==> src/rtl/timx_pkg.sv <==
// Shared definitions for the TIMx APB initiator: FSM encoding, timer register
// map and a small address helper.
package timx_pkg;

    // FSM state encoding
    localparam logic [1:0] ST_IDLE   = 2'd0;
    localparam logic [1:0] ST_SETUP  = 2'd1;
    localparam logic [1:0] ST_ACCESS = 2'd2;
    localparam logic [1:0] ST_RESP   = 2'd3;

    // TIMx register byte offsets
    localparam logic [15:0] ADDR_CR1   = 16'h0000;
    localparam logic [15:0] ADDR_SMCR  = 16'h0008;
    localparam logic [15:0] ADDR_DIER  = 16'h000C;
    localparam logic [15:0] ADDR_SR    = 16'h0010;
    localparam logic [15:0] ADDR_CCMR1 = 16'h0018;
    localparam logic [15:0] ADDR_CCER  = 16'h0020;
    localparam logic [15:0] ADDR_ARR   = 16'h002C;

    // Registers are 32-bit; only word-aligned byte addresses reach the bus.
    function automatic logic addr_aligned(input logic [15:0] addr);
        return (addr[1:0] == 2'b00);
    endfunction

endpackage

==> src/rtl/timx_apb_master.sv <==
// APB initiator that turns single command/response handshakes into APB
// SETUP/ACCESS transfers towards a TIMx peripheral, with a bounded wait for
// pready and rejection of misaligned addresses. Every output is a flop.
module timx_apb_master
    import timx_pkg::*;
#(
    parameter int TIMEOUT_CYCLES = 255
) (
    input  logic        apb_clk,
    input  logic        apb_rst_n,
    input  logic        cmd_valid,
    output logic        cmd_ready,
    input  logic        cmd_write,
    input  logic [15:0] cmd_addr,
    input  logic [31:0] cmd_wdata,
    output logic        rsp_valid,
    input  logic        rsp_ready,
    output logic [31:0] rsp_rdata,
    output logic        rsp_err,
    output logic        rsp_timeout,
    output logic        timx_psel,
    output logic        timx_penable,
    output logic        timx_pwrite,
    output logic [15:0] timx_paddr,
    output logic [31:0] timx_pwdata,
    input  logic [31:0] timx_prdata,
    input  logic        timx_pready,
    input  logic        timx_pslverr
);

    localparam int WAIT_W = $clog2(TIMEOUT_CYCLES + 1);
    localparam logic [WAIT_W-1:0] WAIT_LIMIT = WAIT_W'(TIMEOUT_CYCLES);
    localparam logic [WAIT_W-1:0] WAIT_ONE   = WAIT_W'(1);

    logic [1:0]        state_q,       state_d;
    logic [WAIT_W-1:0] wait_q,        wait_d;
    logic              cmd_ready_q,   cmd_ready_d;
    logic              rsp_valid_q,   rsp_valid_d;
    logic [31:0]       rsp_rdata_q,   rsp_rdata_d;
    logic              rsp_err_q,     rsp_err_d;
    logic              rsp_timeout_q, rsp_timeout_d;
    logic              psel_q,        psel_d;
    logic              penable_q,     penable_d;
    logic              pwrite_q,      pwrite_d;
    logic [15:0]       paddr_q,       paddr_d;
    logic [31:0]       pwdata_q,      pwdata_d;
    logic [WAIT_W-1:0] wait_inc_s;

    // Next-state and next-output computation for the transfer FSM
    always_comb begin
        state_d       = state_q;
        wait_d        = wait_q;
        cmd_ready_d   = cmd_ready_q;
        rsp_valid_d   = rsp_valid_q;
        rsp_rdata_d   = rsp_rdata_q;
        rsp_err_d     = rsp_err_q;
        rsp_timeout_d = rsp_timeout_q;
        psel_d        = psel_q;
        penable_d     = penable_q;
        pwrite_d      = pwrite_q;
        paddr_d       = paddr_q;
        pwdata_d      = pwdata_q;
        wait_inc_s    = wait_q + WAIT_ONE;

        case (state_q)
            ST_IDLE: begin
                if (cmd_valid && cmd_ready_q) begin
                    cmd_ready_d = 1'b0;
                    if (addr_aligned(cmd_addr)) begin
                        // Latch the command and start the APB setup phase
                        pwrite_d  = cmd_write;
                        paddr_d   = cmd_addr;
                        pwdata_d  = cmd_wdata;
                        psel_d    = 1'b1;
                        penable_d = 1'b0;
                        wait_d    = '0;
                        state_d   = ST_SETUP;
                    end else begin
                        // Misaligned: answer with an error without touching the bus
                        rsp_valid_d   = 1'b1;
                        rsp_err_d     = 1'b1;
                        rsp_timeout_d = 1'b0;
                        rsp_rdata_d   = 32'h0000_0000;
                        state_d       = ST_RESP;
                    end
                end else begin
                    // Readiness appears one cycle after reset release
                    cmd_ready_d = 1'b1;
                    state_d     = ST_IDLE;
                end
            end

            ST_SETUP: begin
                penable_d = 1'b1;
                state_d   = ST_ACCESS;
            end

            ST_ACCESS: begin
                if (timx_pready) begin
                    psel_d        = 1'b0;
                    penable_d     = 1'b0;
                    rsp_rdata_d   = pwrite_q ? 32'h0000_0000 : timx_prdata;
                    rsp_err_d     = timx_pslverr;
                    rsp_timeout_d = 1'b0;
                    rsp_valid_d   = 1'b1;
                    state_d       = ST_RESP;
                end else if (wait_inc_s == WAIT_LIMIT) begin
                    // Slave stalled for the full budget: drop the bus and report
                    wait_d        = wait_inc_s;
                    psel_d        = 1'b0;
                    penable_d     = 1'b0;
                    rsp_rdata_d   = 32'h0000_0000;
                    rsp_err_d     = 1'b1;
                    rsp_timeout_d = 1'b1;
                    rsp_valid_d   = 1'b1;
                    state_d       = ST_RESP;
                end else begin
                    wait_d  = wait_inc_s;
                    state_d = ST_ACCESS;
                end
            end

            ST_RESP: begin
                if (rsp_ready) begin
                    rsp_valid_d = 1'b0;
                    cmd_ready_d = 1'b1;
                    state_d     = ST_IDLE;
                end else begin
                    state_d = ST_RESP;
                end
            end

            default: begin
                // Unreachable encoding: recover to a quiet idle bus
                state_d     = ST_IDLE;
                psel_d      = 1'b0;
                penable_d   = 1'b0;
                rsp_valid_d = 1'b0;
                cmd_ready_d = 1'b0;
            end
        endcase
    end

    // State and output registers with synchronous active-low reset
    always_ff @(posedge apb_clk) begin
        if (!apb_rst_n) begin
            state_q       <= ST_IDLE;
            wait_q        <= '0;
            cmd_ready_q   <= 1'b0;
            rsp_valid_q   <= 1'b0;
            rsp_rdata_q   <= 32'h0000_0000;
            rsp_err_q     <= 1'b0;
            rsp_timeout_q <= 1'b0;
            psel_q        <= 1'b0;
            penable_q     <= 1'b0;
            pwrite_q      <= 1'b0;
            paddr_q       <= 16'h0000;
            pwdata_q      <= 32'h0000_0000;
        end else begin
            state_q       <= state_d;
            wait_q        <= wait_d;
            cmd_ready_q   <= cmd_ready_d;
            rsp_valid_q   <= rsp_valid_d;
            rsp_rdata_q   <= rsp_rdata_d;
            rsp_err_q     <= rsp_err_d;
            rsp_timeout_q <= rsp_timeout_d;
            psel_q        <= psel_d;
            penable_q     <= penable_d;
            pwrite_q      <= pwrite_d;
            paddr_q       <= paddr_d;
            pwdata_q      <= pwdata_d;
        end
    end

    assign cmd_ready    = cmd_ready_q;
    assign rsp_valid    = rsp_valid_q;
    assign rsp_rdata    = rsp_rdata_q;
    assign rsp_err      = rsp_err_q;
    assign rsp_timeout  = rsp_timeout_q;
    assign timx_psel    = psel_q;
    assign timx_penable = penable_q;
    assign timx_pwrite  = pwrite_q;
    assign timx_paddr   = paddr_q;
    assign timx_pwdata  = pwdata_q;

endmodule

==> config.mk <==
export PLATFORM = ihp-sg13g2
export DESIGN_NAME = timx_apb_master
export DESIGN_NICKNAME = d
export VERILOG_FILES = /design/src/rtl/timx_pkg.sv /design/src/rtl/timx_apb_master.sv
export SDC_FILE = /design/constraint.sdc
export NUM_CORES = 1
export LEC_CHECK = 0
export BUFFER_PORTS_ARGS = -buffer_cell sg13g2_buf_2
export CAP_MARGIN = 0
export CORE_UTILIZATION = 46
export CTS_CLUSTER_DIAMETER = 40
export CTS_CLUSTER_SIZE = 6
export DETAILED_ROUTE_END_ITERATION = 10
export PLACE_DENSITY = 0.8
export REMOVE_ABC_BUFFERS = 1
export SETUP_SLACK_MARGIN = 0.1
export SYNTH_ARGS = -nofsm -noshare
export SYNTH_HDL_FRONTEND = slang
export SYNTH_SLANG_ARGS = --single-unit
==> constraint.sdc <==
create_clock -name apb_clk -period 1.5 [get_ports apb_clk]
set_input_delay 0.45 -clock apb_clk [delete_from_list [all_inputs] [get_ports apb_clk]]
set_output_delay 0.45 -clock apb_clk [all_outputs]
set_load 0.05 [all_outputs]
==> ihp-sg13g2_excerpts/config.mk <==
# From ihp-sg13g2/config.mk (excerpt)
# The design's config.mk overrides what is set with ?=.
export DONT_USE_CELLS += \
sg13g2_lgcp_1 \
sg13g2_sighold \
sg13g2_slgcp_1 \
sg13g2_dfrbp_2
export CORE_MARGIN ?= 17.5
export PLACE_DENSITY ?= 0.65
export MIN_ROUTING_LAYER    ?= Metal2
export MAX_ROUTING_LAYER    ?= Metal5
==> ihp-sg13g2_excerpts/tech.lef <==
# From ihp-sg13g2/lef/sg13g2_tech.lef (excerpt)
LAYER Metal1
  TYPE ROUTING ;
  DIRECTION HORIZONTAL ;
  PITCH 0.42 ;
  WIDTH 0.16 ;
END Metal1
LAYER Metal2
  TYPE ROUTING ;
  DIRECTION VERTICAL ;
  PITCH 0.48 ;
  WIDTH 0.20 ;
END Metal2
LAYER Metal3
  TYPE ROUTING ;
  DIRECTION HORIZONTAL ;
  PITCH 0.42 ;
  WIDTH 0.20 ;
END Metal3
LAYER Metal4
  TYPE ROUTING ;
  DIRECTION VERTICAL ;
  PITCH 0.48 ;
  WIDTH 0.20 ;
END Metal4
LAYER Metal5
  TYPE ROUTING ;
  DIRECTION HORIZONTAL ;
  PITCH 0.42 ;
  WIDTH 0.20 ;
END Metal5
# From ihp-sg13g2/lef/sg13g2_stdcell.lef (excerpt)
SITE CoreSite
  CLASS CORE ;
  SIZE 0.48 BY 3.78 ;
END CoreSite
==> ihp-sg13g2_excerpts/setRC.tcl <==
# From ihp-sg13g2/setRC.tcl (excerpt)
# Resistance in kohm and capacitance in pF, per um of wire. Final timing uses extracted values instead.
set_layer_rc -layer Metal2 -resistance 2.53519E-03 -capacitance 1.69121E-04
set_layer_rc -layer Metal3 -resistance 1.54329E-03 -capacitance 1.82832E-04
set_layer_rc -layer Metal4 -resistance 6.31424E-04 -capacitance 1.66454E-04
set_layer_rc -layer Metal5 -resistance 6.84051E-04 -capacitance 8.57431E-05
set_wire_rc -signal -resistance 2.07259E-03 -capacitance 1.73072E-04
set_wire_rc -clock -resistance 2.48603E-03 -capacitance 1.44812E-04
==> ihp-sg13g2_excerpts/cells.lib <==
/* Excerpt of the cell library that the flow read, with its values unchanged. Cells: for some kinds
   of gate, the type with the most total area after synthesis (run 1). Some cells of the worst setup
   path after layout (run 1) are included. Delay tables are given for some arcs of that path.
   Further tables are examples, with their first few index points only. Other cells, attributes and
   tables are omitted. */
/* ihp-sg13g2/lib/sg13g2_stdcell_typ_1p20V_25C.lib */
library (sg13g2_stdcell_typ_1p20V_25C) {
  delay_model : table_lookup;
  capacitive_load_unit (1,pf);
  leakage_power_unit : "1pW";
  time_unit : "1ns";
  voltage_unit : "1V";
  input_threshold_pct_fall : 50;
  input_threshold_pct_rise : 50;
  nom_temperature : 25;
  nom_voltage : 1.2;
  output_threshold_pct_fall : 50;
  output_threshold_pct_rise : 50;
  slew_lower_threshold_pct_fall : 20;
  slew_lower_threshold_pct_rise : 20;
  slew_upper_threshold_pct_fall : 80;
  slew_upper_threshold_pct_rise : 80;
  operating_conditions (sg13g2_stdcell_typ_1p20V_25C) {
    process : 1;
    temperature : 25;
    voltage : 1.2;
  }
  power_lut_template (POWER_7x7ds1) {
    variable_1 : input_transition_time;
    variable_2 : total_output_net_capacitance;
  }
  lu_table_template (TIMING_DELAY_7x7ds1) {
    variable_1 : input_net_transition;
    variable_2 : total_output_net_capacitance;
  }
  power_lut_template (passive_POWER_7x1ds1) {
    variable_1 : input_transition_time;
  }
  cell (sg13g2_and2_1) {
    area : 9.072;
    cell_leakage_power : 137.61;
    pin (X) {
      direction : "output";
      function : "(A*B)";
    }
    pin (A) {
      direction : "input";
      capacitance : 0.00254256;
      rise_capacitance : 0.00254437;
      fall_capacitance : 0.00254074;
    }
    pin (B) {
      direction : "input";
      capacitance : 0.00253612;
      rise_capacitance : 0.0025895;
      fall_capacitance : 0.00248274;
    }
  }
  cell (sg13g2_buf_8) {
    area : 23.5872;
    pin (X) {
      direction : "output";
      function : "A";
      timing () {
        related_pin : "A";
        timing_sense : positive_unate;
        timing_type : combinational;
        cell_rise (TIMING_DELAY_7x7ds1) {
          index_1 ("0.0186, 0.0966, 0.174, 0.3294, 0.6408, 1.263, 2.5074");
          index_2 ("0.001, 0.1872, 0.312, 0.5184, 0.864, 1.44, 2.4");
          values ( \
            "0.0558704, 0.128711, 0.172578, 0.244419, 0.365035, 0.565099, 0.898737", \
            "0.0936785, 0.167695, 0.211413, 0.283443, 0.403843, 0.604508, 0.938082", \
            "0.118276, 0.194256, 0.23788, 0.309986, 0.430223, 0.630608, 0.964049", \
            "0.153844, 0.234287, 0.277558, 0.348997, 0.468887, 0.668695, 1.00243", \
            "0.202884, 0.292883, 0.335451, 0.406911, 0.526009, 0.725633, 1.05896", \
            "0.269509, 0.377137, 0.419155, 0.489546, 0.608051, 0.806617, 1.13888", \
            "0.359444, 0.487487, 0.536873, 0.606497, 0.725066, 0.923544, 1.25452" \
          );
        }
      }
    }
    pin (A) {
      direction : "input";
      capacitance : 0.00856578;
      rise_capacitance : 0.00870885;
      fall_capacitance : 0.00842272;
    }
  }
  cell (sg13g2_dfrbpq_1) {
    area : 48.9888;
    cell_leakage_power : 510.516;
    pin (Q) {
      direction : "output";
      function : "IQ";
    }
    pin (CLK) {
      direction : "input";
      capacitance : 0.00276968;
      rise_capacitance : 0.00296935;
      fall_capacitance : 0.00253673;
      internal_power () {
        rise_power (passive_POWER_7x1ds1) {
          index_1 ("0.0186, 0.0966, 0.174");
          values ( \
            "0.0110468, 0.0106605, 0.0106869" \
          );
        }
      }
    }
    pin (D) {
      direction : "input";
      capacitance : 0.00141962;
      rise_capacitance : 0.00140953;
      fall_capacitance : 0.00142972;
    }
    pin (RESET_B) {
      direction : "input";
      capacitance : 0.00508666;
      rise_capacitance : 0.00509659;
      fall_capacitance : 0.00507838;
    }
    ff (IQ,IQN) {
      clear : "RESET_B'";
      clocked_on : "CLK";
      next_state : "D";
    }
  }
  cell (sg13g2_mux2_1) {
    area : 18.144;
    cell_leakage_power : 246.339;
    pin (X) {
      direction : "output";
      function : "(!S*A0)+(S*A1)";
      internal_power () {
        related_pin : "S";
        rise_power (POWER_7x7ds1) {
          index_1 ("0.0186, 0.0966, 0.174");
          index_2 ("0.001, 0.0234");
          values ( \
            "0.00907677, 0.00945737", \
            "0.00898543, 0.00934673", \
            "0.00895423, 0.00924473" \
          );
        }
      }
    }
    pin (A0) {
      direction : "input";
      capacitance : 0.00278055;
      rise_capacitance : 0.00282301;
      fall_capacitance : 0.00273808;
    }
    pin (A1) {
      direction : "input";
      capacitance : 0.00288461;
      rise_capacitance : 0.0029269;
      fall_capacitance : 0.00284232;
    }
    pin (S) {
      direction : "input";
      capacitance : 0.00505031;
      rise_capacitance : 0.00509659;
      fall_capacitance : 0.00500403;
    }
  }
  cell (sg13g2_nand2_1) {
    area : 7.2576;
    cell_leakage_power : 81.2456;
    pin (Y) {
      direction : "output";
      function : "!(A*B)";
    }
    pin (A) {
      direction : "input";
      capacitance : 0.00288593;
      rise_capacitance : 0.00292764;
      fall_capacitance : 0.00284422;
    }
    pin (B) {
      direction : "input";
      capacitance : 0.00297812;
      rise_capacitance : 0.00309603;
      fall_capacitance : 0.0028602;
    }
  }
  cell (sg13g2_nand2b_2) {
    area : 14.5152;
    pin (Y) {
      direction : "output";
      function : "!(!A_N*B)";
      timing () {
        related_pin : "A_N";
        timing_sense : positive_unate;
        timing_type : combinational;
        cell_rise (TIMING_DELAY_7x7ds1) {
          index_1 ("0.0186, 0.0966, 0.174, 0.3294, 0.6408, 1.263, 2.5074");
          index_2 ("0.001, 0.0468, 0.078, 0.1296, 0.216, 0.36, 0.6");
          values ( \
            "0.0679004, 0.13623, 0.179769, 0.251552, 0.371601, 0.570745, 0.902864", \
            "0.107314, 0.176272, 0.219833, 0.291523, 0.411156, 0.610886, 0.943022", \
            "0.133942, 0.204032, 0.247426, 0.319054, 0.438709, 0.63826, 0.970171", \
            "0.172589, 0.24539, 0.288625, 0.359612, 0.479198, 0.677945, 1.0105", \
            "0.227716, 0.306691, 0.349367, 0.420226, 0.53914, 0.737793, 1.06937", \
            "0.300297, 0.393859, 0.437776, 0.508459, 0.626295, 0.824276, 1.15468", \
            "0.395982, 0.512954, 0.56183, 0.633135, 0.750151, 0.946037, 1.2761" \
          );
        }
      }
    }
    pin (A_N) {
      direction : "input";
      capacitance : 0.00219968;
      rise_capacitance : 0.00223209;
      fall_capacitance : 0.00216728;
    }
    pin (B) {
      direction : "input";
      capacitance : 0.00561566;
      rise_capacitance : 0.00570838;
      fall_capacitance : 0.00552294;
    }
  }
  cell (sg13g2_o21ai_1) {
    area : 9.072;
    cell_leakage_power : 126.64;
    pin (Y) {
      direction : "output";
      function : "!((A1+A2)*B1)";
    }
    pin (A1) {
      direction : "input";
      capacitance : 0.00337155;
      rise_capacitance : 0.00346418;
      fall_capacitance : 0.00327892;
    }
    pin (A2) {
      direction : "input";
      capacitance : 0.0033406;
      rise_capacitance : 0.00352754;
      fall_capacitance : 0.00315366;
    }
    pin (B1) {
      direction : "input";
      capacitance : 0.00320963;
      rise_capacitance : 0.00329962;
      fall_capacitance : 0.00311964;
    }
  }
}
-- Use of the excerpt's cells after synthesis (run 1)
- instances and area (cell type ; number ; total area (um^2)):
    dfrbpq_1 ; 97 ; 4751.9
    mux2_1 ; 47 ; 852.8
    and2_1 ; 49 ; 444.5
    o21ai_1 ; 36 ; 326.6
    nand2_1 ; 39 ; 283.0
    buf_8 ; 3 ; 70.8
    nand2b_2 ; 1 ; 14.5
    types not in the excerpt (23) ; 121 ; 1101.3
    all cells ; 393 ; 7845.5

-- Cell delays on the worst setup path of the routed design (run 1)
Loads are pin plus wire capacitance. Wire resistance can move a delay away from a plain table lookup.
- kind: register -> register
- clock arrival at the launching flip-flop: 0.3296 ns
- arc by arc (cell type ; arc ; edge in and out ; input wire delay (ns) ; slew at the input (ns) ; fanout ; load (pF) ; cell delay (ns)):
    dfrbpq_1 ; CLK to Q ; rise to rise ; 0.0000 ; 0.0355 ; 4 ; 0.0212 ; 0.2231
    nand3_1 ; C to Y ; rise to fall ; 0.0003 ; 0.0932 ; 1 ; 0.0030 ; 0.0946
    or4_1 ; D to X ; fall to fall ; 0.0000 ; 0.0630 ; 2 ; 0.0141 ; 0.2062
    a221oi_1 ; A2 to Y ; fall to rise ; 0.0002 ; 0.0776 ; 2 ; 0.0074 ; 0.1988
    nand2b_2 ; A_N to Y ; rise to rise ; 0.0001 ; 0.1582 ; 6 ; 0.0239 ; 0.1633
    buf_2 ; A to X ; rise to rise ; 0.0003 ; 0.0668 ; 8 ; 0.0419 ; 0.1420
    buf_8 ; A to X ; rise to rise ; 0.0009 ; 0.0945 ; 8 ; 0.0422 ; 0.1088
    o21ai_1 ; A2 to Y ; rise to fall ; 0.0005 ; 0.0361 ; 1 ; 0.0055 ; 0.0641
- arrival time: 1.5328 ns
- data required time: 1.7118 ns
- path slack: 0.1790 ns

==> results of run 1 <==
-- what timing repair did --
action | 4_1_cts | 5_1_grt
setup buffers | 0 | 3
setup endpoints to repair | 8 | 43
pin swaps | 0 | 1
hold endpoints to repair | 0 | 0
gates cloned | 0 | 0
gates resized for setup | 1 | 4
-- layout by cell type, fill, tap and decap left out, drive strengths merged --
cell	synthesis	layout
a21o	3	3
nor2b	2	2
dfrbpq	97	97
nor3	5	5
mux2	47	47
inv	36	51
buf	21	233
a221oi	2	2
a21oi	12	12
nand3	4	4
xnor2	2	2
nor2	17	17
or4	1	1
nand2	41	41
tiehi	1	97
nor4	1	1
and3	3	3
and2	49	49
o21ai	36	36
nand2b	4	4
or2	3	3
xor2	2	2
nand3b	2	2
nand4	2	2
-- synthesized netlist by cell type (all sizes together) --
cell | number | area share
nand2 | 41 | 0.039
and2 | 49 | 0.057
xnor2 | 2 | 0.0037
nor4 | 1 | 0.0014
a21oi | 12 | 0.014
tiehi | 1 | 0.00093
a21o | 3 | 0.0049
nand3 | 4 | 0.0046
xor2 | 2 | 0.0037
a221oi | 2 | 0.0037
nand2b | 4 | 0.0053
dfrbpq | 97 | 0.61
o21ai | 36 | 0.042
and3 | 3 | 0.0049
nor2 | 17 | 0.017
or4 | 1 | 0.0019
mux2 | 47 | 0.11
or2 | 3 | 0.0035
nand4 | 2 | 0.0028
nor3 | 5 | 0.0058
buf | 21 | 0.040
nand3b | 2 | 0.0032
nor2b | 2 | 0.0023
inv | 36 | 0.025
-- critical path: cells and delay by family, from the launching register on --
| family | cells | cell delay, ns |
|---|---|---|
| AND/OR/NAND/NOR | 3 | 0.46 |
| buffers and inverters | 2 | 0.25 |
| AO/OA/AOI/OAI | 2 | 0.26 |
| flip-flops | 1 | 0.22 |
-- how the worst min path moves through the flow --
| stage | startpoint | endpoint | depth (start not counted) | slack (ns) |
|---|---|---|---|---|
| floorplan | wait_q[7] | wait_q[7] | 2 | 0.30 |
| global placement | timx_paddr[1] | timx_paddr[1] | 1 | 0.27 |
| detailed placement | timx_paddr[1] | timx_paddr[1] | 1 | 0.28 |
| CTS | timx_prdata[17] | rsp_rdata[17] | 3 | 0.26 |
| global route | timx_prdata[26] | rsp_rdata[26] | 3 | 0.24 |
| finish | timx_prdata[26] | rsp_rdata[26] | 3 | 0.28 |
-- kinds of logic after synthesis --
family	synth area share
and+or+nand+nor	0.148
DFF	0.606
buffers and inverters	0.0654
xor gates and xnor gates	0.00740
other	0.000925
AOI/OAI and AO/OA	0.0641
muxes	0.109
-- layout make-up --
type                    instances  area [um^2]  area share
flip-flops and latches         97         4750       0.446
multi-input cells             238         2580       0.242
repair buffers                216         1950       0.183
tie cells                      97          704      0.0660
clock buffers                  17          392      0.0368
inverters                      36          198      0.0186
clock inverters                15         81.6     0.00766
-- metal layers --
| metal | wire (um) | vias up |
|---|---|---|
| Metal4 | 233 | 0 |
| Metal3 | 8380 | 53 |
| Metal1 | - | 1888 |
| Metal5 | 0 | - |
| Metal2 | 8040 | 1542 |
-- where the power goes --
| part | switching [mW] | internal, mW | total (mW) |
|---|---|---|---|
| Clock | 0.655 | 0.834 | 1.49 |
| Combinational | 0.343 | 0.219 | 0.562 |
| Sequential | 0.0386 | 3.62 | 3.66 |
-- state kept, by name, indices dropped and copies added, names as in the netlist, 2 cells and up --
signal and count:
state_q 2, rsp_rdata 32, timx_pwdata 32, timx_paddr 16
wait_q 8
-- through the flow --
stage | cell area, um^2 | utilization | cells | worst slack, ns
4_1_cts | 10600 | 0.634 | 713 | 0.105
6_report | 10700 | 0.638 | 716 | 0.179
5_1_grt | 10700 | 0.638 | 716 | 0.104
3_5_place_dp | 10100 | 0.606 | 681 | -0.180
2_1_floorplan | 8230 | - | 468 | -1.69
3_3_place_gp | 10100 | 0.605 | 679 | 0.00419
==> metrics.txt, run 1 <==
outcome finished, violations left; violated checks fanout limit; max-fanout violation count 1; Mapped Area 7850 um^2; Total GRT Usage 0.0828; Critical Path End Type register; end of the critical path rsp_rdata[7]; GPL Wtd Cong 0.559; initial core utilization 0.469; hold-fix buffers at CTS 0; tap cells 0; reg-to-reg critical path endpoint rsp_rdata[7]; deepest clock path buffer count 2; Worst Path Arrival 1.53 ns; reg-to-reg startpoint wait_q[3]; CTS tree done; Worst path slowest cell dfrbpq_1; Metal2 Use GR 0.190; Fin Setup TNS 0 ns; # Max-Cap Violations 0; FF-to-FF path depth 7; LEAKAGE 444 nW; skew final 0.00400 ns; Sink Count 97; GRT busiest layer Metal2; antenna viol nets, final 0; Detail Placement HPWL 13800 um; GR Util Metal4 0.00101; Pwr Total 5.71 mW; Setup violations, final 0; initial antenna violation count 0; Pwr Density 535 nW/um^2; worst path cell trace nand3_1, or4_1, a221oi_1, nand2b_2, buf_2, buf_8, o21ai_1; final hold violation count 0; Post-Syn Area per Cell 20.0 um^2; worst reg2reg setup slack 0.18 ns; clk slew on worst S/H paths 0.04 ns; Pre-antenna DRT Iters 4; Syn. warnings 1; Root Driver buf_4; Post-Syn Instances 393; Worst-Margin Slew 0.250 ns; Yosys reg bits 97; crit path kind reg -> reg; crit-path max cell delay 0.22 ns; sequential element share of the synthesized area 0.606; vias in the first global route 3872; global-route wire length before repair 25400 um; fmax 757 MHz; period utilisation layout 0.881; Synth cell types 30; VDD IR max 9160 uV; Total Routed Length 16700 um; largest net degree at the start of global routing 17; Clock Latency Late Sink 0.33 ns; Worst Setup Start Kind register; Crit Path Max Fanout 8; via count 3483; Critical Path Source wait_q[3]; Hold WC Path Type in -> reg; Nets 790; total grt overflow 0; Avg WL per Cell 23.3 um; fin. max-slew vios 0; filler instances 841; Core Area 16700 um^2; Die H 166 um; worst endpoint required time 1.71 ns; n_diodes 0; CTS buffer count 17; post-DR vias/cell 4.86; I/O Buffers 173; depth of the CTS H-tree 4; share of cells above drive strength 1 0.292; RSZ-0062 raised after global routing no; max_slew headroom 0.900; IO Count 174; total die area 27400 um^2; Metal3 usage 0.144; DRC 0; DR iter-0 viols 167; Die X 166 um; Tmin final 1.32 ns; final hold slack 0.275 ns; Site Rows 34; Area Growth Syn to Fin 35.9%
No activity file was read; power rests on OpenSTA's default activity.
==> run 2, diff against run 1 <==
--- a/config.mk
+++ b/config.mk
@@ -12,6 +12,7 @@
 export CTS_CLUSTER_SIZE = 6
 export DETAILED_ROUTE_END_ITERATION = 10
 export PLACE_DENSITY = 0.8
+export RECOVER_POWER = 50
 export REMOVE_ABC_BUFFERS = 1
 export SETUP_SLACK_MARGIN = 0.1
 export SYNTH_ARGS = -nofsm -noshare
==> run 2 against run 1 <==
Compared with the run above:
- non-clock buffer count did not move
- power is 0.34% lower
- sequential power about the same
- clock-buffer cell count did not move
- clock power about the same
- the run still ends with fanout limit unresolved
- design area shrank 1.5%
- die area unchanged
- critical path depth grew 1
- largest cell class unchanged
- critical endpoint is now timx_paddr[3]
- combinational power down 3%
- fmax down 0.88%
- flip-flop and latch count did not move
==> metrics.txt, run 2 (synthesis results as in run 1) <==
global-route wire length before repair 25400 um (unchanged); total die area 27400 um^2 (unchanged); Reg power frac 0.642 (+0.002); Int Power 4.65 mW (-0.35%); antenna viol nets, final 0 (unchanged); largest net degree at the start of global routing 17 (unchanged); Total GRT Usage 0.0828 (unchanged); initial core utilization 0.469 (unchanged); Crit Path Max Fanout 8 (unchanged); max-fanout violation count 1 (unchanged); post-DR vias/cell 4.89 (+0.43%); fin area 10500 um^2 (-1.5%); Avg WL per Cell 23.2 um (-0.37%); deepest clock path buffer count 2 (unchanged); period utilisation layout 0.888 (+0.00779); via count 3498 (+0.43%); violated checks fanout limit; Core Area 16700 um^2 (unchanged); Clock Latency Late Sink 0.33 ns (about the same); clock share of power 0.262 (about the same); outcome finished, violations left; Die H 166 um (unchanged); placed instance area 10100 um^2 (unchanged); Root Driver buf_4; worst path cell trace buf_1, nor2_1, nand4_1, buf_4, buf_4, buf_2, mux2_1, and2_1; Sink Count 97 (unchanged); Pre-antenna DRT Iters 4 (unchanged); vias in the first global route 3872 (unchanged); VDD IR max 7990 uV (-13%); placed cells 681 (unchanged); RSZ-0062 raised after global routing no; crit-path max cell delay 0.21 ns (about the same); fin worst setup slack 0.167 ns (-0.0117 ns); Net Switching 1.03 mW (-0.28%); Fin Setup TNS 0 ns (unchanged); sw frac 0.182 (about the same); Worst path slowest cell dfrbpq_1; clk slew on worst S/H paths 0.04 ns (about the same); LEAKAGE 441 nW (-0.70%); CTS tree done; Worst-Margin Slew 0.250 ns (+0.000670 ns); fmax 750 MHz (-0.88%); Worst Path Arrival 1.55 ns (+0.02 ns); Detail Placement HPWL 13800 um (unchanged); Setup violations, final 0 (unchanged); Pwr Total 5.69 mW (-0.34%); Critical Path End Type register; crit path kind reg -> reg; skew final 0.00421 ns (+0.000209 ns); share of cells above drive strength 1 0.173 (-0.119); Site Rows 34 (unchanged); Pwr Density 542 nW/um^2 (+1.1%); Die X 166 um (unchanged); IO Count 174 (unchanged); total grt overflow 0 (unchanged); Tmin final 1.33 ns (+0.0117 ns); # Max-Cap Violations 0 (unchanged); initial antenna violation count 0 (unchanged); Area Growth Syn to Fin 33.9%; final hold slack 0.275 ns (-0.000480 ns); count of non-filler cells in the finished layout 716 (unchanged); Post-Place Worst Slack -0.180 ns (unchanged); n_diodes 0 (unchanged); Total Routed Length 16600 um (-0.37%); highest-count cells in the layout ignoring fill and taps buf_1, dfrbpq_1, tiehi; combinational share of power 0.096 (-0.003); fin. max-slew vios 0 (unchanged); Hold WC Path Type in -> reg; I/O Buffers 173 (unchanged); fin util 0.628 (-0.00933); max_slew headroom 0.900 (about the same); DRC 0 (unchanged); commonest non-fill, non-tap cell in the layout buf_1; worst endpoint required time 1.72 ns (about the same); GPL Wtd Cong 0.559 (unchanged); final hold violation count 0 (unchanged); Top Family by Delay on Critical Path buffers and inverters; Worst Setup Start Kind register; CTS buffer count 17 (unchanged); buffers plus inverters on the worst setup path 4 (+2); Nets 790 (unchanged); worst reg2reg setup slack 0.17 ns (about the same); DR iter-0 viols 169 (+1.2%); Most common cell on crit path buf_4; tap cells 0 (unchanged); depth of the CTS H-tree 4 (unchanged)
==> run 2: path summary, 6_finish.rpt <==
kind | start | end | cells after the start
hold reg to reg | timx_paddr[0] | timx_paddr[0] | 1
setup reg to reg | state_q[0] | timx_paddr[3] | 8
hold / removal | timx_prdata[26] | rsp_rdata[26] | 3
setup / recovery | state_q[0] | timx_paddr[3] | 8
==> run 2: worst register-to-register path, delay by kind of cell (launching register included) <==
family | cells | stage delay, ns
multiplexers | 1 | 0.17
flip-flops | 1 | 0.21
buffers and inverters | 4 | 0.51
AND/OR/NAND/NOR | 3 | 0.33
==> run 2: power by group through the flow <==
stage | registers (mW) | clock network (mW) | logic [mW]
floorplan | 3.82 | 0 | 0.201
global placement | 3.69 | 0 | 0.535
detailed placement | 3.70 | 0 | 0.549
CTS | 3.66 | 1.53 | 0.551
global route | 3.66 | 1.63 | 0.591
finish | 3.65 | 1.49 | 0.545
==> run 2: repair_timing <==
item	in CTS	in global routing
setup buffers	0	3
endpoints found under the setup margin	8	43
pin swaps	0	1
gates resized for setup	1	4
hold buffers	0	0
==> run 2: layout make-up <==
class	count	area, um^2
sequential	97	4750
timing repair buffer	216	1800
fill	887	6210
clock inverter	15	81.6
multi-input combinational	238	2570
clock buffer	17	392
tie	97	704
inverter	36	198
==> run 2: routing by layer <==
layer,wire [um],GRT usage,part of all wire,up-vias
Metal5,1,0,0.000060,-
Metal4,251,0.00101,0.015,2
Metal3,8420,0.144,0.51,63
Metal2,7930,0.190,0.48,1545
Metal1,-,-,-,1888
==> run 3, diff against run 2 <==
--- a/config.mk
+++ b/config.mk
@@ -7,11 +7,11 @@
 export LEC_CHECK = 0
 export BUFFER_PORTS_ARGS = -buffer_cell sg13g2_buf_2
 export CAP_MARGIN = 0
-export CORE_UTILIZATION = 46
+export CORE_UTILIZATION = 36
 export CTS_CLUSTER_DIAMETER = 40
 export CTS_CLUSTER_SIZE = 6
 export DETAILED_ROUTE_END_ITERATION = 10
-export PLACE_DENSITY = 0.8
+export PLACE_DENSITY = 0.65
 export RECOVER_POWER = 50
 export REMOVE_ABC_BUFFERS = 1
 export SETUP_SLACK_MARGIN = 0.1
==> run 3 against run 2 <==
Compared with the run above:
- the run still ends with fanout limit unresolved
- flip-flop and latch count did not move
- fmax rose by 3.5%
- critical path depth is 2 lower
- largest power group unchanged
- via count decreased by 4.1%
- design area rose by 2.7%
- cell count fell by 0.56%
- highest routed layer is now Metal4
- power grew 16%
- clock skew grew 0.0020 ns
- sequential power is essentially flat
- routed wire length grew 0.48%
- critical endpoint unchanged
- sequential share of layout area fell by 1.2 points
- combinational power is 3% lower
==> metrics.txt, run 3 (synthesis results as in run 1) <==
Worst-Margin Slew 0.269 ns (+0.0187 ns); total die area 33400 um^2 (+22%); Avg WL per Cell 23.4 um (+1.0%); Worst Path Arrival 1.47 ns (-0.08 ns); worst path cell trace nor2_1, nand4_1, buf_1, buf_2, mux2_1, and2_1; violated checks fanout limit; crit-path max cell delay 0.22 ns (about the same); GPL Wtd Cong 0.563 (+0.68%); Pwr Density 612 nW/um^2 (+13%); Die X 183 um (+10%); fin. max-slew vios 0 (unchanged); Clock Latency Late Sink 0.30 ns (-0.03 ns); Sink Count 97 (unchanged); antenna viol nets, final 0 (unchanged); tap cells 0 (unchanged); DRC 0 (unchanged); Worst path slowest cell dfrbpq_1; Worst Hold Launch timx_paddr[0]; CTS tree done; reg-to-reg startpoint state_q[1]; worst endpoint required time 1.68 ns (-0.04 ns); Total Routed Length 16700 um (+0.48%); crit path kind reg -> reg; IO Count 174 (unchanged); Core Area 21200 um^2 (+27%); period utilisation layout 0.858 (-0.0304); Site Rows 38 (+12%); fin util 0.510 (-0.119); max_slew headroom 0.893 (-0.00747); I/O Buffers 173 (unchanged); post-DR vias/cell 4.71 (-3.6%); deepest clock path buffer count 2 (unchanged); postcts setup bufs 0 (unchanged); Setup violations, final 0 (unchanged); number of cells on the critical path 6 (-2); hold-fix buffers at CTS 0 (unchanged); share of cells above drive strength 1 0.177 (+0.00378); reg-to-reg critical path endpoint timx_paddr[3]; DR iter-0 viols 155 (-8.3%); Nets 786 (-0.51%); LEAKAGE 702 nW (+59%); hold path depth 1 (-2); Area Growth Syn to Fin 37.5%; Hold WC Path Type reg -> reg; Total GRT Usage 0.0699 (-0.0129); CTS buffer count 17 (unchanged); Seq. cell area 4750 um^2 (unchanged); Fin Setup TNS 0 ns (unchanged); area of the multi-input gates 2570 um^2 (unchanged); Worst Setup Start Kind register; worst reg2reg setup slack 0.21 ns (+0.05 ns); fmax 777 MHz (+3.5%); vias in the first global route 3734 (-3.6%); skew final 0.00625 ns (+0.00205 ns); depth of the CTS H-tree 4 (unchanged); max-fanout violation count 1 (unchanged); Tmin final 1.29 ns (-0.0456 ns); Detail Placement HPWL 13900 um (+1.0%); VDD IR max 4790 uV (-40%); Top Family by Delay on Critical Path buffers and inverters; n_diodes 0 (unchanged); total grt overflow 0 (unchanged); WL Metal2 7750 um (-2.2%); largest net degree at the start of global routing 17 (unchanged); length of routed Metal3 wiring 8810 um (+4.7%); global-route wire length before repair 26000 um (+2.6%); filler instances 1246 (+40%); commonest non-fill, non-tap cell in the layout buf_1; Metal4 Routed Length 111 um (-56%); initial core utilization 0.371 (-0.0986); Post-CTS Resized 0 (-1); placed cells 680 (-0.15%); # Max-Cap Violations 0 (unchanged); clk slew on worst S/H paths 0.03 ns (about the same); Pre-antenna DRT Iters 4 (unchanged); Critical Path End Type register; Die H 183 um (+10%); buffers plus inverters on the worst setup path 2 (-2); initial antenna violation count 0 (unchanged); Crit Path Max Fanout 8 (unchanged); outcome finished, violations left; count of non-filler cells in the finished layout 712 (-0.56%); hold endpoint timx_paddr[0]; highest-count cells in the layout ignoring fill and taps buf_1, buf_2, dfrbpq_1, tiehi, inv_1; via count 3354 (-4.1%); RSZ-0062 raised after global routing no; FF-to-FF path depth 6 (-2); Root Driver buf_8; final hold violation count 0 (unchanged)
[run 3: cell count changes in the layout (fill, tap and decap cells not counted), sizes merged]
| cell | previous run | this run |
|---|---|---|
| buf | 233 | 229 |
[run 3: how the worst max path moves through the flow]
stage,from,end,slack [ns]
after floorplan,cmd_addr[0],wait_q[3],-1.69
after global placement,cmd_addr[0],timx_paddr[8],0.004
after detailed placement,cmd_addr[0],timx_paddr[11],-0.02
after CTS,wait_q[5],rsp_rdata[17],0.16
after global routing,state_q[1],timx_paddr[3],0.09
final,state_q[1],timx_paddr[3],0.21
[run 3: metal layers]
metal | global-route usage | share of wire
Metal2 | 0.151 | 0.46
Metal3 | 0.130 | 0.53
Metal4 | 0 | 0.0067
Metal5 | 0 | 0
[run 3: through the flow]
stage,power [mW],cell area (um^2),hold slack [ns],worst slack [ns]
2_1_floorplan,4.02,8230,0.298,-1.69
3_3_place_gp,4.23,10100,0.270,0.00449
3_5_place_dp,4.24,10100,0.271,-0.0195
4_1_cts,6.69,10900,0.280,0.158
5_1_grt,6.82,10800,0.282,0.0873
6_report,6.61,10800,0.278,0.213
[run 3: cell type report]
class,count,area share
Clock inverter,15,0.00757
Clock buffer,17,0.0694
Inverter,36,0.0183
Multi-Input combinational cell,238,0.239
Timing Repair Buffer,212,0.160
Tie cell,97,0.0652
Sequential cell,97,0.440
[run 3: power breakdown]
| group | total, mW | internal (mW) | switching [mW] |
|---|---|---|---|
| Sequential | 3.66 | 3.62 | 0.0365 |
| Combinational | 0.529 | 0.193 | 0.336 |
| Clock | 2.42 | 1.63 | 0.792 |
